The PDK used here is ASAP7 with modified .lib files: the timing, capacitance and power values were changed, while the .lef, .gds and wire RC files are unchanged. All results below are for the modified .lib, and differ from what the original PDK gives.

<file path="src/rtl/user_out_arbiter.sv">
// Round-robin burst arbiter: N user streams into one registered output slot.
// A grant lasts up to BURST_LEN words; releasing it costs one IDLE cycle.
module user_out_arbiter #(
    parameter int PAYLOAD_BITS = 32,
    parameter int NUM_REQ      = 2,
    parameter int REQ_BITS     = 1,
    parameter int BURST_LEN    = 4
) (
    input  logic                            clk_user,
    input  logic                            reset,
    input  logic [NUM_REQ*PAYLOAD_BITS-1:0] din_req,
    input  logic [NUM_REQ-1:0]              vld_req,
    output logic [NUM_REQ-1:0]              ack_req,
    output logic [PAYLOAD_BITS-1:0]         dout,
    output logic [REQ_BITS-1:0]             dout_src,
    output logic                            vld_out,
    input  logic                            ack_out
);

    localparam int CNT_W = (BURST_LEN > 1) ? $clog2(BURST_LEN) : 1;
    localparam logic [CNT_W-1:0] CNT_LAST = CNT_W'(BURST_LEN - 1);

    typedef enum logic {IDLE, GRANT} state_t;

    state_t                  state;
    logic [REQ_BITS-1:0]     grant;
    logic [REQ_BITS-1:0]     rr_ptr;
    logic [REQ_BITS-1:0]     pick;
    logic [REQ_BITS-1:0]     next_ptr;
    logic [CNT_W-1:0]        cnt;
    logic                    found;
    logic                    slot_free;
    logic                    g_vld;
    logic                    accept;
    logic [PAYLOAD_BITS-1:0] g_din;

    assign slot_free = !vld_out || ack_out;
    assign g_vld     = vld_req[grant];
    assign g_din     = din_req[grant*PAYLOAD_BITS +: PAYLOAD_BITS];
    // ack is gated by reset so nothing is taken while reset is low
    assign accept    = reset && (state == GRANT) && g_vld && slot_free;
    assign next_ptr  = REQ_BITS'((int'(grant) + 1) % NUM_REQ);

    // Only the granted requester can see an accept
    always_comb begin
        ack_req = '0;
        if (accept) ack_req[grant] = 1'b1;
    end

    // First valid requester at or after rr_ptr; reverse scan so lowest offset wins
    always_comb begin
        pick  = rr_ptr;
        found = 1'b0;
        for (int k = NUM_REQ - 1; k >= 0; k--) begin
            if (vld_req[(int'(rr_ptr) + k) % NUM_REQ]) begin
                pick  = REQ_BITS'((int'(rr_ptr) + k) % NUM_REQ);
                found = 1'b1;
            end
        end
    end

    // Grant FSM plus the registered output slot
    always_ff @(posedge clk_user) begin
        if (!reset) begin
            state    <= IDLE;
            grant    <= '0;
            rr_ptr   <= '0;
            cnt      <= '0;
            dout     <= '0;
            dout_src <= '0;
            vld_out  <= 1'b0;
        end else begin
            case (state)
                IDLE: begin
                    if (found) begin
                        grant <= pick;
                        cnt   <= '0;
                        state <= GRANT;
                    end
                end
                GRANT: begin
                    if (!g_vld || (accept && cnt == CNT_LAST)) begin
                        rr_ptr <= next_ptr;
                        state  <= IDLE;
                    end else if (accept) begin
                        cnt <= cnt + CNT_W'(1);
                    end
                end
                default: state <= IDLE;
            endcase
            if (accept) begin
                dout     <= g_din;
                dout_src <= grant;
                vld_out  <= 1'b1;
            end else if (ack_out) begin
                vld_out  <= 1'b0;
            end
        end
    end

endmodule

</file>
<file path="config.mk">
export PLATFORM = asap7
export DESIGN_NAME = user_out_arbiter
export DESIGN_NICKNAME = d
export VERILOG_FILES = /design/src/rtl/user_out_arbiter.sv
export SDC_FILE = /design/constraint.sdc
export NUM_CORES = 1
export LEC_CHECK = 0
export BUFFER_PORTS_ARGS = -buffer_cell BUFx2_ASAP7_75t_R
export CORE_UTILIZATION = 45
export CORNER = WC
export CTS_CLUSTER_SIZE = 40
export DETAILED_ROUTE_END_ITERATION = 10
export HOLD_SLACK_MARGIN = 15.0
export MAX_ROUTING_LAYER = M5
export PLACE_DENSITY = 0.82
export SYNTH_ARGS = -nofsm -noshare
export SYNTH_HDL_FRONTEND = slang
export SYNTH_SLANG_ARGS = --single-unit
export WC_NLDM_LIB_FILES = /design/modified/asap7sc7p5t_AO_RVT_SS_nldm_211120.lib /design/modified/asap7sc7p5t_INVBUF_RVT_SS_nldm_220122.lib /design/modified/asap7sc7p5t_OA_RVT_SS_nldm_211120.lib /design/modified/asap7sc7p5t_SIMPLE_RVT_SS_nldm_211120.lib /design/modified/asap7sc7p5t_SEQ_RVT_SS_nldm_220123.lib
</file>
<file path="constraint.sdc">
# times in ps, capacitances in fF
create_clock -name clk_user -period 360 [get_ports clk_user]
set_input_delay 18 -clock clk_user [delete_from_list [all_inputs] [get_ports clk_user]]
set_output_delay 18 -clock clk_user [all_outputs]
set_load 1 [all_outputs]
</file>
<file path="asap7_excerpts/config.mk">
# Some lines of asap7/config.mk
# The design's config.mk overrides what is set with ?=.
export DONT_USE_CELLS          = *x1p*_ASAP7* *xp*_ASAP7*
export DONT_USE_CELLS          += SDF* ICG*
export PLACE_DENSITY ?= 0.60
export MIN_ROUTING_LAYER       ?= M2
export MIN_CLK_ROUTING_LAYER   ?= M4
export MAX_ROUTING_LAYER       ?= M7
</file>
<file path="asap7_excerpts/tech.lef">
# Some lines of asap7/lef/asap7_tech_1x_201209.lef
LAYER M1
  TYPE ROUTING ;
  DIRECTION VERTICAL ;
  PITCH 0.036 ;
  WIDTH 0.018 ;
END M1
LAYER M2
  TYPE ROUTING ;
  DIRECTION HORIZONTAL ;
  WIDTH 0.018 ;
  PITCH 0.045 0.036 ;
END M2
LAYER M3
  TYPE ROUTING ;
  DIRECTION VERTICAL ;
  PITCH 0.036 ;
  WIDTH 0.018 ;
END M3
LAYER M4
  TYPE ROUTING ;
  DIRECTION HORIZONTAL ;
  PITCH 0.048 ;
  WIDTH 0.024 ;
END M4
LAYER M5
  TYPE ROUTING ;
  DIRECTION VERTICAL ;
  PITCH 0.048 ;
  WIDTH 0.024 ;
END M5
LAYER M6
  TYPE ROUTING ;
  DIRECTION HORIZONTAL ;
  PITCH 0.064 ;
  WIDTH 0.032 ;
END M6
LAYER M7
  TYPE ROUTING ;
  DIRECTION VERTICAL ;
  PITCH 0.064 ;
  WIDTH 0.032 ;
  TYPE ROUTING ;
  DIRECTION VERTICAL ;
END M7
# Some lines of asap7/lef/asap7sc7p5t_28_R_1x_220121a.lef
SITE asap7sc7p5t
  CLASS CORE ;
  SIZE 0.054 BY 0.270 ;
END asap7sc7p5t
</file>
<file path="asap7_excerpts/setRC.tcl">
# Some lines of asap7/setRC.tcl
# kohm/um and fF/um, for estimates until the routed wires are extracted.
set_layer_rc -layer M2 -resistance 4.62311E-02 -capacitance 1.84542E-01
set_layer_rc -layer M3 -resistance 3.63251E-02 -capacitance 1.53955E-01
set_layer_rc -layer M4 -resistance 2.03083E-02 -capacitance 1.89434E-01
set_layer_rc -layer M5 -resistance 1.93005E-02 -capacitance 1.71593E-01
set_layer_rc -layer M6 -resistance 1.18619E-02 -capacitance 1.76146E-01
set_layer_rc -layer M7 -resistance 1.25311E-02 -capacitance 1.47030E-01
set_wire_rc -signal -resistance 3.23151E-02 -capacitance 1.73323E-01
set_wire_rc -clock -resistance 5.13971E-02 -capacitance 1.44549E-01
</file>
<file path="asap7_excerpts/modified/cells.lib">
/* modified .lib (not the original values) */
/* An excerpt, not the whole library; the values are the modified ones that the flow read. It holds,
   for a selection of cell families, the type with the most instances after synthesis (run 1). It
   also covers part of the worst setup path after layout (run 1). Delay tables are given for some
   arcs of that path, cut to the rows and columns near its slews and loads. The other tables are
   samples, cut to their first index points. All files have the units and conditions of the first.
   Other cells, attributes and tables are omitted. */
/* /design/modified/asap7sc7p5t_AO_RVT_SS_nldm_211120.lib (modified) */
library (asap7sc7p5t_AO_RVT_SS_nldm_211120) {
  delay_model : table_lookup;
  capacitive_load_unit (1,ff);
  leakage_power_unit : "1pW";
  time_unit : "1ps";
  voltage_unit : "1V";
  input_threshold_pct_fall : 50;
  input_threshold_pct_rise : 50;
  nom_voltage : 0.63;
  output_threshold_pct_fall : 50;
  output_threshold_pct_rise : 50;
  slew_lower_threshold_pct_fall : 10;
  slew_lower_threshold_pct_rise : 10;
  slew_upper_threshold_pct_fall : 90;
  slew_upper_threshold_pct_rise : 90;
  lu_table_template (delay_template_7x7_x1) {
    variable_1 : input_net_transition;
    variable_2 : total_output_net_capacitance;
  }
  cell (AOI211x1_ASAP7_75t_R) {
    area : 0.17496;
    leakage_power () {
      value : 4052.59;
    }
    pin (Y) {
      direction : output;
      function : "(!A1 * !B * !C) + (!A2 * !B * !C)";
      max_capacitance : 46.08;
      timing () {
        related_pin : "A1";
        timing_sense : negative_unate;
        timing_type : combinational;
        cell_rise (delay_template_7x7_x1) {
          index_1 ("5, 10, 20");
          index_2 ("0.72, 1.44");
          values ( \
            "14.1408, 19.0781", \
            "15.143, 20.0842", \
            "16.7358, 21.7079" \
          );
        }
      }
    }
    pin (A1) {
      direction : input;
      capacitance : 0.737909;
      rise_capacitance : 0.73539;
      fall_capacitance : 0.737909;
    }
    pin (A2) {
      direction : input;
      capacitance : 0.817576;
      rise_capacitance : 0.80836;
      fall_capacitance : 0.817576;
    }
    pin (B) {
      direction : input;
      capacitance : 0.795513;
      rise_capacitance : 0.787041;
      fall_capacitance : 0.795513;
    }
    pin (C) {
      direction : input;
      capacitance : 0.877277;
      rise_capacitance : 0.877277;
      fall_capacitance : 0.874511;
    }
  }
}
/* /design/modified/asap7sc7p5t_INVBUF_RVT_SS_nldm_220122.lib (modified) */
library (asap7sc7p5t_INVBUF_RVT_SS_nldm_211120) {
  lu_table_template (delay_template_7x7_x1) {
    variable_1 : input_net_transition;
    variable_2 : total_output_net_capacitance;
  }
  cell (BUFx2_ASAP7_75t_R) {
    area : 0.0729;
    pin (Y) {
      direction : output;
      function : "A";
      max_capacitance : 92.16;
      timing () {
        related_pin : "A";
        timing_sense : positive_unate;
        timing_type : combinational;
        cell_rise (delay_template_7x7_x1) {
          index_1 ("80, 160, 320");
          index_2 ("1.44, 2.88, 5.76");
          values ( \
            "33.2944, 37.1589, 44.1207", \
            "43.2609, 47.3618, 54.3766", \
            "56.6862, 61.3224, 68.7569" \
          );
        }
      }
    }
    pin (A) {
      direction : input;
      capacitance : 0.6078;
      rise_capacitance : 0.6078;
      fall_capacitance : 0.60765;
    }
  }
  cell (BUFx3_ASAP7_75t_R) {
    area : 0.08748;
    leakage_power () {
      value : 3790.66;
    }
    pin (Y) {
      direction : output;
      function : "A";
      max_capacitance : 92.16;
    }
    pin (A) {
      direction : input;
      capacitance : 0.705248;
      rise_capacitance : 0.705187;
      fall_capacitance : 0.705248;
    }
  }
  cell (INVx1_ASAP7_75t_R) {
    area : 0.04374;
    leakage_power () {
      value : 1287.03;
    }
    pin (Y) {
      direction : output;
      function : "!A";
      max_capacitance : 46.08;
      timing () {
        related_pin : "A";
        timing_sense : negative_unate;
        timing_type : combinational;
        cell_rise (delay_template_7x7_x1) {
          index_1 ("20, 40, 80, 160");
          index_2 ("0.72, 1.44, 2.88");
          values ( \
            "8.5176, 11.2161, 16.4167", \
            "11.2939, 15.0227, 20.6672", \
            "14.9687, 20.1608, 27.9574", \
            "19.6057, 26.8022, 37.6962" \
          );
        }
      }
    }
    pin (A) {
      direction : input;
      capacitance : 0.549828;
      rise_capacitance : 0.549828;
      fall_capacitance : 0.549206;
    }
  }
}
/* /design/modified/asap7sc7p5t_OA_RVT_SS_nldm_211120.lib (modified) */
library (asap7sc7p5t_OA_RVT_SS_nldm_211120) {
  lu_table_template (delay_template_7x7_x1) {
    variable_1 : input_net_transition;
    variable_2 : total_output_net_capacitance;
  }
  power_lut_template (power_template_7x7_x1) {
    variable_1 : input_transition_time;
    variable_2 : total_output_net_capacitance;
  }
  cell (OA21x2_ASAP7_75t_R) {
    area : 0.10206;
    leakage_power () {
      value : 4816.66;
    }
    pin (Y) {
      direction : output;
      function : "(A1 * B) + (A2 * B)";
      max_capacitance : 92.16;
      timing () {
        related_pin : "A1";
        timing_sense : positive_unate;
        timing_type : combinational;
        cell_rise (delay_template_7x7_x1) {
          index_1 ("5, 10");
          index_2 ("1.44, 2.88");
          values ( \
            "16.3065, 19.4397", \
            "17.1333, 20.2708" \
          );
        }
      }
      internal_power () {
        related_pin : "B";
        when : "(!A1 * A2)";
        rise_power (power_template_7x7_x1) {
          index_1 ("5, 10");
          index_2 ("1.44, 2.88, 5.76");
          values ( \
            "0.123889, 0.129331, 0.134402", \
            "0.122155, 0.127406, 0.132564" \
          );
        }
      }
    }
    pin (A1) {
      direction : input;
      capacitance : 0.518135;
      rise_capacitance : 0.513414;
      fall_capacitance : 0.518135;
    }
    pin (A2) {
      direction : input;
      capacitance : 0.548353;
      rise_capacitance : 0.548353;
      fall_capacitance : 0.547566;
    }
    pin (B) {
      direction : input;
      capacitance : 0.536924;
      rise_capacitance : 0.536924;
      fall_capacitance : 0.530802;
    }
  }
}
/* /design/modified/asap7sc7p5t_SIMPLE_RVT_SS_nldm_211120.lib (modified) */
library (asap7sc7p5t_SIMPLE_RVT_SS_nldm_211120) {
  lu_table_template (delay_template_7x7_x1) {
    variable_1 : input_net_transition;
    variable_2 : total_output_net_capacitance;
  }
  power_lut_template (power_template_7x7_x1) {
    variable_1 : input_transition_time;
    variable_2 : total_output_net_capacitance;
  }
  cell (AND2x2_ASAP7_75t_R) {
    area : 0.08748;
    leakage_power () {
      value : 4020.06;
    }
    pin (Y) {
      direction : output;
      function : "(A * B)";
      max_capacitance : 92.16;
      internal_power () {
        related_pin : "B";
        rise_power (power_template_7x7_x1) {
          index_1 ("5, 10");
          index_2 ("1.44, 2.88");
          values ( \
            "0.129129, 0.134755", \
            "0.12755, 0.132803" \
          );
        }
      }
    }
    pin (A) {
      direction : input;
      capacitance : 0.371422;
      rise_capacitance : 0.371422;
      fall_capacitance : 0.362838;
    }
    pin (B) {
      direction : input;
      capacitance : 0.407022;
      rise_capacitance : 0.406607;
      fall_capacitance : 0.407022;
    }
  }
  cell (AND4x2_ASAP7_75t_R) {
    area : 0.11664;
    pin (Y) {
      direction : output;
      function : "(A * B * C * D)";
      max_capacitance : 92.16;
      timing () {
        related_pin : "A";
        timing_sense : positive_unate;
        timing_type : combinational;
        cell_rise (delay_template_7x7_x1) {
          index_1 ("20, 40");
          index_2 ("5.76, 11.52, 23.04, 46.08");
          values ( \
            "43.9754, 56.7628, 80.3644, 126.375", \
            "47.5099, 60.2815, 83.8686, 129.881" \
          );
        }
      }
    }
    pin (A) {
      direction : input;
      capacitance : 0.458092;
      rise_capacitance : 0.457752;
      fall_capacitance : 0.458092;
    }
    pin (B) {
      direction : input;
      capacitance : 0.42342;
      rise_capacitance : 0.42342;
      fall_capacitance : 0.415505;
    }
    pin (C) {
      direction : input;
      capacitance : 0.420408;
      rise_capacitance : 0.420408;
      fall_capacitance : 0.411741;
    }
    pin (D) {
      direction : input;
      capacitance : 0.435077;
      rise_capacitance : 0.435077;
      fall_capacitance : 0.425424;
    }
  }
  cell (NAND2x1_ASAP7_75t_R) {
    area : 0.08748;
    leakage_power () {
      value : 1784.83;
    }
    pin (Y) {
      direction : output;
      function : "(!A) + (!B)";
      max_capacitance : 46.08;
      timing () {
        related_pin : "A";
        timing_sense : negative_unate;
        timing_type : combinational;
        cell_rise (delay_template_7x7_x1) {
          index_1 ("5, 10");
          index_2 ("0.72, 1.44");
          values ( \
            "10.2654, 13.5204", \
            "11.393, 14.676" \
          );
        }
      }
    }
    pin (A) {
      direction : input;
      capacitance : 0.795413;
      rise_capacitance : 0.795413;
      fall_capacitance : 0.767481;
    }
    pin (B) {
      direction : input;
      capacitance : 0.795022;
      rise_capacitance : 0.794943;
      fall_capacitance : 0.795022;
    }
  }
  cell (NOR2x1_ASAP7_75t_R) {
    area : 0.08748;
    leakage_power () {
      value : 2880.89;
    }
    pin (Y) {
      direction : output;
      function : "(!A * !B)";
      max_capacitance : 46.08;
      timing () {
        related_pin : "A";
        timing_sense : negative_unate;
        timing_type : combinational;
        cell_rise (delay_template_7x7_x1) {
          index_1 ("5, 10");
          index_2 ("0.72, 1.44");
          values ( \
            "11.853, 15.8056", \
            "13.2403, 17.2222" \
          );
        }
      }
    }
    pin (A) {
      direction : input;
      capacitance : 1.16585;
      rise_capacitance : 1.13223;
      fall_capacitance : 1.16585;
    }
    pin (B) {
      direction : input;
      capacitance : 1.18501;
      rise_capacitance : 1.18501;
      fall_capacitance : 1.18287;
    }
  }
  cell (OR2x2_ASAP7_75t_R) {
    area : 0.08748;
    leakage_power () {
      value : 4705.9;
    }
    pin (Y) {
      direction : output;
      function : "(A) + (B)";
      max_capacitance : 92.16;
      timing () {
        related_pin : "A";
        timing_sense : positive_unate;
        timing_type : combinational;
        cell_rise (delay_template_7x7_x1) {
          index_1 ("5, 10");
          index_2 ("1.44, 2.88, 5.76");
          values ( \
            "13.7824, 16.5859, 21.66", \
            "14.7774, 17.5782, 22.6682" \
          );
        }
      }
    }
    pin (A) {
      direction : input;
      capacitance : 0.392618;
      rise_capacitance : 0.385654;
      fall_capacitance : 0.392618;
    }
    pin (B) {
      direction : input;
      capacitance : 0.404061;
      rise_capacitance : 0.404061;
      fall_capacitance : 0.403226;
    }
  }
}
/* /design/modified/asap7sc7p5t_SEQ_RVT_SS_nldm_220123.lib (modified) */
library (asap7sc7p5t_SEQ_RVT_SS_nldm_220123) {
  lu_table_template (delay_template_7x7) {
    variable_1 : input_net_transition;
    variable_2 : total_output_net_capacitance;
  }
  power_lut_template (passive_power_template_7x1) {
    variable_1 : input_transition_time;
  }
  cell (DFFHQNx1_ASAP7_75t_R) {
    area : 0.2916;
    leakage_power () {
      value : 8815.07;
    }
    pin (QN) {
      direction : output;
      function : "IQN";
      max_capacitance : 46.08;
      timing () {
        related_pin : "CLK";
        timing_sense : non_unate;
        timing_type : rising_edge;
        cell_fall (delay_template_7x7) {
          index_1 ("20, 40");
          index_2 ("1.44, 2.88, 5.76, 11.52");
          values ( \
            "78.545, 90.9724, 109.072, 138.654", \
            "85.0312, 97.4614, 115.565, 145.2" \
          );
        }
      }
    }
    pin (CLK) {
      direction : input;
      capacitance : 0.388575;
      rise_capacitance : 0.388513;
      fall_capacitance : 0.388575;
      internal_power () {
        when : "(!D * !QN)";
        fall_power (passive_power_template_7x1) {
          index_1 ("5, 10, 20");
          values ( \
            "0.333963, 0.332407, 0.329375" \
          );
        }
      }
    }
    pin (D) {
      direction : input;
      capacitance : 0.456512;
      rise_capacitance : 0.456512;
      fall_capacitance : 0.451232;
    }
    ff (IQN,IQNN) {
      clocked_on : "CLK";
      next_state : "!D";
    }
  }
}
</file>
# results with the modified .lib
Word level (Yosys, flattened, before mapping). Index checks and enable logic that the tools add are counted.

Bits in registers: 39. Input bits: 69. Logic and storage cells: 57.

Add/subtract/negate cells: 3. Order comparisons: 4. Equality and inequality tests: 4. Shifts and indexed selects: 1. Muxes and demuxes: 23. Bitwise operators: 2. Reduce and logical (&&, ||, !) cells: 13.

Operators by type and width (number): $shiftx A64 B7 Y32 (1); $mux W1 (16); $mux W2 (4); $logic_and A1 B1 Y1 (5); $lt A1 B2 Y1 const B (2); $ne A2 B2 Y1 const B (2); $pmux W2 S2 (1); $reduce_and A2 Y1 (2); $lt A2 B3 Y1 const B (1); $reduce_and A3 Y1 (1); $add A1 B1 Y1 const B (2); $add A2 B1 Y2 const B (1); $eq A2 B2 Y1 const B (1); $logic_not A1 Y1 (2); $logic_or A1 B1 Y1 (2); $ne A2 B1 Y1 const B (1); $pmux W1 S2 (1); $reduce_bool A2 Y1 (1); $and A1 B1 Y1 const A (1); $demux W1 S1 (1); $ge A1 B1 Y1 const B (1); $not A1 Y1 (1).

Logic depth before layout (Yosys ltp). Gate-level depths: netlist (run 1).

Word-level depth: 9. Mapped depth: 6.

Least setup slack after synthesis (run 1). No wires, ideal clock.

Path type: reg-to-reg. From: reg state. To: reg dout[12]. Setup time: 25.5 ps. Arrival: 219.1 ps. Data required time: 334.5 ps. Setup slack: 115.4 ps. Cell stages (with the launch flop): 6. Clock period less this slack: 244.6 ps. Cells stage by stage: DFFHQNx1 -> INVx1 -> AND5x2 -> BUFx3 -> AND2x2 -> OA31x2.

Longest elaborated chain between the ends: 3.

Ends and longest elaborated chain: from (decl) (line 25) `state_t state;`; from (signal assigned) (line 65) `state <= IDLE;`; from (signal assigned) (line 78) `state <= GRANT;`; from (signal assigned) (line 84) `state <= IDLE;`; $logic_and A1 B1 Y1 (3 in a row) (line 41) `assign accept = reset && (state == GRANT) && g_vld && slot_free;`; to (signal assigned) (line 92) `dout <= g_din;`; to (decl) (line 14) `output logic [PAYLOAD_BITS-1:0] dout,`.

Every way passes these cells. A chain may end at the register's enable or synchronous reset.

Worst setup path in the final report (run 1).
From: reg state. To: out ack_req[0].

Longest elaborated chain between the ends: 4.

Ends and longest elaborated chain: $logic_and A1 B1 Y1 (3 in a row) (line 41); $mux W2 (line 47) `if (accept) ack_req[grant] = 1'b1;`; to (decl) (line 13) `output logic [NUM_REQ-1:0] ack_req,`.

Every way passes these cells.

Cells and area after synthesis (run 1), for the excerpt's cell types.
Instances and area: AND2x2 (number 65, area 5.686 um^2); DFFHQNx1 (number 39, area 11.372 um^2); INVx1 (number 37, area 1.618 um^2); OA21x2 (number 36, area 3.674 um^2); BUFx3 (number 8, area 0.700 um^2); BUFx2 (number 5, area 0.364 um^2); NOR2x1 (number 3, area 0.262 um^2); AOI211x1 (number 2, area 0.350 um^2); NAND2x1 (number 2, area 0.175 um^2); OR2x2 (number 2, area 0.175 um^2); AND4x2 (number 1, area 0.117 um^2); other types (14) (number 51, area 9.375 um^2); total (number 251, area 33.869 um^2).

Cell delays on the worst setup path of the routed design (run 1). With extracted wires. A load is pins plus wire; the timer also models wire resistance, so a delay can differ from the table's value at that load.

Path type: reg-to-output. Launch clock arrival: 53.7 ps.

Arcs: DFFHQNx1 (timing arc CLK->QN, transitions rise->fall, wire delay to the input 0.0 ps, slew at the input 35.2 ps, fanout 8, load capacitance 5.63 fF, cell delay 112.9 ps, output arrival 166.6 ps); INVx1 (timing arc A->Y, transitions fall->rise, wire delay to the input 0.7 ps, slew at the input 78.5 ps, fanout 3, load capacitance 2.13 fF, cell delay 23.6 ps, output arrival 190.9 ps); AND4x2 (timing arc A->Y, transitions rise->rise, wire delay to the input 0.2 ps, slew at the input 29.0 ps, fanout 34, load capacitance 21.44 fF, cell delay 76.1 ps, output arrival 267.2 ps); BUFx2 (timing arc A->Y, transitions rise->rise, wire delay to the input 3.2 ps, slew at the input 109.7 ps, fanout 1, load capacitance 1.14 fF, cell delay 36.2 ps, output arrival 306.6 ps).

Arrival: 306.7 ps. Data required time: 342.0 ps. Setup slack: 35.3 ps.

# results with the modified .lib
==> run_results.csv, run 1 <==
group,metric,value,unit
outcome,status,"completed",
min_path,worstHoldPathCells,5,
critical_path,reg2reg_depth,5,
clock_tree,clock_sinks,39,
power,internal_power,111.6,µW
drt,post_drt_wl_per_cell,1.673,µm
drt,avgViaCountPerCell,5.800,
cells_and_area,nets,557,
grt,grt_pass1_wl,1325,µm
min_path,holdPathEnd,"cnt[1]",
synth,synth_top_area_cell,"DFFHQNx1",
floorplan,rows,31,
critical_path,end_kind,"output port",
synth,ys_ff_latch,39,
power,pwr-share-clk,0.234,
timing,tightest_slew,110.6,ps
power,p_sw_frac,0.3246,
timing,maxSlewViolCount,0,
clock_tree,cts_buffers,5,
place,place_congestion,0.5637,
clock_tree,postCtsSetupRepairBufs,0,
synth,ys_seq_area_frac,0.3358,
min_path,hold_class,"input pin to register",
place,port_buffers,104,
drt,drc,0,
critical_path,reg2reg_to,"dout[25]",
synth,postSynthCellCount,251,
timing,fin_tns_setup,0,ps
floorplan,io_pins,105,
critical_path,r2r_setup_slack,55,ps
power,p_switching,54.31,µW
power,seqPwrFrac,0.484,
synth,netlist_top_cells_area,"DFFHQNx1 (34%), OA31x2 (21%), AND2x2 (17%)",
synth,ys_warn_count,1,
floorplan,start_util,0.4683,
grt,first_global_vias,3035,
run,max_cap_viol_count,0,
clock_tree,clockRootBuffer,"BUFx2",
synth,syn_area,33.87,µm²
power,powerDensity,3180,nW/µm²
clock_tree,cts_htree_levels,2,
min_path,hold_start,"vld_req[1]",
power,ir_drop,1.090,mV
clock_tree,clkSlewWorstSetupHoldPaths,35,ps
grt,overflow,0,
grt,grt_usage,0.1186,
synth,syn_avg_cell_area,0.1349,µm²
clock_tree,tritoncts,"built",
critical_path,crit_path_max_fanout,34,
critical_path,r2r-start,"state",
cells_and_area,diodes,0,
cells_and_area,area_delta_synth_final,55.36,%
timing,period_minus_slack,324.7,ps
floorplan,design.core.area,72.32,µm²
timing,rsz0062_at_grt,"no",
synth,synthFlopType,"DFFHQNx1",
drt,drt_wl_total,920,µm
synth,postSynth.asyncResetShare,0,
drt,first_iter_violations,27,
place,place.detailed.hpwl,536.5,µm
timing,final-hold-violation-count,0,
drt,dr.pass1.iters,2,
critical_path,worst-setup-path-type,"register to output port",
drt,ant_nets,0,
floorplan,fp.dieArea,114.0,µm²
power,p_total,167.3,µW
critical_path,start_kind,"register",
power,p_leak,1399,nW
clock_tree,clock_latency,54,ps
cells_and_area,drive_above_1_share,0.8053,
grt,grt_max_degree,35,
power,combPwrFrac,0.282,
drt,vias,3190,
timing,maxSlewHeadroom,0.6543,
critical_path,worstPathArrival,307,ps
timing,fin_skew,5.306,ps
clock_tree,cts-resized-gates,0,
timing,max_freq,3080,MHz
floorplan,die_w,10.68,µm
synth,synth_cell_types,25,
timing,timing.final.crit_share,0.9019,
critical_path,cp.required,342,ps
timing,whs,19.48,ps
timing,setup_viol,0,
synth,mappedNetlistNets,320,
synth,yosysTopAreaCellShare,0.3358,
floorplan,die_h,10.68,µm
clock_tree,clockBufferDepth,2,
cells in the mapped netlist, types with 2 or more instances:
cell type	instances
OR2x2	2
INVx1	37
BUFx2	5
AO21x1	2
AOI211x1	2
OR3x1	2
NOR2x1	3
OA31x2	32
BUFx3	8
AOI21x1	2
NAND2x1	2
BUFx6f	4
OA21x2	36
AND2x2	65
DFFHQNx1	39
registers in the layout (all words and copies together) (netlist names):
name	cells
dout	32
grant	1
dout_src	1
vld_out	1
state	1
cnt	2
rr_ptr	1
layout make-up:
| class | instances | area, µm² |
|---|---|---|
| Clock buffer | 7 | 0.5686 |
| Fill cell | 342 | 19.70 |
| Inverter | 38 | 1.677 |
| Multi-Input combinational cell | 157 | 19.17 |
| Sequential cell | 39 | 11.37 |
| Tap cell | 62 | 1.808 |
| Timing Repair Buffer | 247 | 18.02 |
placed cells by master (no fill, tap or decap):
master	count
AND5x2	1
AO32x1	1
AND2x4	1
AND3x1	1
NOR3x1	1
OR4x1	1
INVx1	37
BUFx3	2
AO21x1	2
AOI21x1	2
DFFHQNx1	39
INVx2	1
BUFx2	251
NAND2x1	2
AOI211x1	2
OR5x1	1
AND2x2	65
OA31x2	32
NOR2x1	3
OA21x2	36
AO22x1	1
OR2x2	2
BUFx4f	1
AND4x2	1
OR3x1	2
worst max-delay path by stage:
stage | start | depth (start not counted) | slack, ps | endpoint
2_1_floorplan | state | 5 | 115 | dout[12]
3_3_place_gp | state | 4 | 84 | dout[1]
3_5_place_dp | state | 4 | 82 | dout[23]
4_1_cts | state | 3 | 39 | ack_req[0]
5_1_grt | state | 3 | 21 | ack_req[0]
6_report | state | 3 | 35 | ack_req[0]
metal layers:
layer,share of wire,global-route usage,vias to the layer above,wire (µm)
M6,0,-,0,0
M3,0.49,0.1899,200,447
M7,0,-,-,0
M1,-,-,1297,-
M4,0.10,0.03931,48,95
M5,0.063,0.03076,0,58
M2,0.34,0.1826,1645,317
cells by family after synthesis:
group                  share of synthesized area
and+or+nand+nor                           0.2213
AOI/OAI and AO/OA                         0.3448
buffers and inverters                    0.09815
DFF                                       0.3358
through the flow:
step           std cells  utilization  setup slack, ps  area (µm²)
6_report             550       0.7276            35.33       52.62
4_1_cts              513       0.6903            38.76       49.92
3_5_place_dp         404       0.5796            81.57       41.92
2_1_floorplan        251            -            115.4       33.87
5_1_grt              550       0.7276            21.45       52.62
3_3_place_gp         404       0.5796            83.94       41.92
power groups by stage:
stage | clock network [mW] | registers, mW | logic [mW]
after floorplan | 0 | 0.0836 | 0.0234
after global placement | 0 | 0.0839 | 0.0328
after detailed placement | 0 | 0.0839 | 0.0332
after CTS | 0.0398 | 0.0810 | 0.0422
after global routing | 0.0429 | 0.0811 | 0.0498
final | 0.0392 | 0.0810 | 0.0471
worst max-delay path, cell delays in order (launching register included):
cell,delay (ps)
DFFHQNx1,113
INVx1,24
AND4x2,76
BUFx2,36
repair_timing:
item	CTS	global route
setup endpoints to repair	0	0
hold buffers	102	37
endpoints found under the hold margin	38	37
Power figures use the tool's default switching activity.
==> run 2: changes to the inputs <==
==> constraint.sdc (replaced) <==
# times in ps, capacitances in fF
create_clock -name clk_user -period 360 [get_ports clk_user]
set_input_delay 36 -clock clk_user [delete_from_list [all_inputs] [get_ports clk_user]]
set_output_delay 36 -clock clk_user [all_outputs]
set_load 1 [all_outputs]
# results with the modified .lib
==> run_results.csv, run 2 (synthesis results as in run 1) <==
group,metric,value,unit
place,place.detailed.hpwl,519.4,µm
timing,maxSlewViolCount,0,
grt,grt_pass1_wl,1276,µm
floorplan,start_util,0.4683,
timing,setup_viol,0,
cells_and_area,fin_util,0.6601,
floorplan,die_h,10.68,µm
timing,maxSlewHeadroom,0.6648,
drt,routed-wl-m4,90,µm
timing,tightest_slew,107.3,ps
critical_path,worst-setup-path-type,"register to output port",
cells_and_area,diodes,0,
grt,grt_max_degree,36,
clock_tree,cts_htree_levels,2,
drt,ant_nets,0,
grt,grt_usage,0.1130,
clock_tree,postCtsSetupRepairBufs,0,
clock_tree,cts_buffers,5,
cells_and_area,largest_register,"dout",
critical_path,end_kind,"output port",
drt,dr.pass1.iters,3,
floorplan,design.core.area,72.32,µm²
clock_tree,cts-resized-gates,0,
timing,fin_skew,5.773,ps
place,port_buffers,104,
floorplan,rows,31,
critical_path,cp.required,324,ps
run,max_cap_viol_count,0,
cells_and_area,reg_top3,"dout: 32 flops, cnt: 2 flops",
timing,period_minus_slack,341.9,ps
place,place_congestion,0.5646,
place,dp_cells,403,
drt,m3_length,346,µm
clock_tree,clock_sinks,39,
timing,final-hold-violation-count,0,
critical_path,crit_chain,"INVx1 > AND4x2 > BUFx2",
critical_path,crit_path_max_fanout,34,
power,ir_drop,1.063,mV
floorplan,io_pins,105,
drt,first_iter_violations,77,
cells_and_area,layout_common_cells,"BUFx2 (180), AND2x2 (65), DFFHQNx1 (39)",
power,powerDensity,3449,nW/µm²
drt,avgViaCountPerCell,5.852,
outcome,status,"completed",
power,p_leak,1316,nW
clock_tree,clockBufferDepth,2,
floorplan,die_w,10.68,µm
place,placed_area,41.92,µm²
drt,drc,0,
timing,fin_tns_setup,0,ps
critical_path,max_stage_delay,112,ps
cells_and_area,largest_reg_flops,32,
drt,post_drt_wl_per_cell,1.586,µm
timing,max_freq,2925,MHz
timing,timing.final.crit_share,0.9498,
critical_path,r2r_setup_slack,60,ps
clock_tree,clkSlewWorstSetupHoldPaths,39,ps
cells_and_area,nets,487,
clock_tree,clockRootBuffer,"BUFx2",
cells_and_area,drive_above_1_share,0.7733,
power,p_total,164.6,µW
timing,worst_slack,18.08,ps
drt,wl_m2,277,µm
cells_and_area,final_cells,481,
critical_path,critPathSlowestCell,"DFFHQNx1",
place,pre_cts_slack,81.97,ps
timing,rsz0062_at_grt,"no",
timing,whs,24.49,ps
critical_path,worstPathArrival,306,ps
clock_tree,tritoncts,"built",
drt,drt_wl_total,763,µm
clock_tree,clock_latency,56,ps
critical_path,start_kind,"register",
grt,overflow,0,
min_path,hold_class,"input pin to register",
floorplan,fp.dieArea,114.0,µm²
clock_tree,hold_buffers,70,
grt,first_global_vias,2947,
cells_and_area,layout_commonest_cell,"BUFx2",
cells_and_area,finalInstanceArea,47.73,µm²
drt,vias,2815,
cells_and_area,area_delta_synth_final,40.94,%
==> run 2: cell count changes in the layout (fill, tap and decap cells not counted), sizes merged <==
cell  delta
BUF     -69
==> run 2: layout make-up <==
class	instances	area, µm²
repair buffers	177	12.99
fillers	379	24.58
multi-input cells	157	19.17
well taps	62	1.808
clock buffers	8	0.7144
inverters	38	1.677
flip-flops and latches	39	11.37
==> run 2: worst max-delay path, delay by kind of cell (launching register included) <==
kind | cells | cell delay, ps
and+or+nand+nor | 1 | 75
DFF | 1 | 112
buffers and inverters | 2 | 59
==> run 2: routing by layer <==
layer / share of wire / GRT usage
M7: 0 / -
M6: 0 / -
M5: 0.064 / 0.03263
M4: 0.12 / 0.04400
M3: 0.45 / 0.1758
M2: 0.36 / 0.1712
==> run 2: final timing paths <==
kind	startpoint	to	cells after the start
hold reg to reg	dout_src	dout_src	2
setup reg to reg	state	dout[3]	5
setup / recovery	state	ack_req[0]	3
hold / removal	din_req[54]	dout[22]	4
==> run 2: where the power goes <==
group / total (mW) / internal (mW) / switching, mW
Sequential: 0.0809 / 0.0787 / 0.00190
Combinational: 0.0394 / 0.0187 / 0.0197
Clock: 0.0443 / 0.0126 / 0.0317
Total: 0.165 / 0.110 / 0.0533
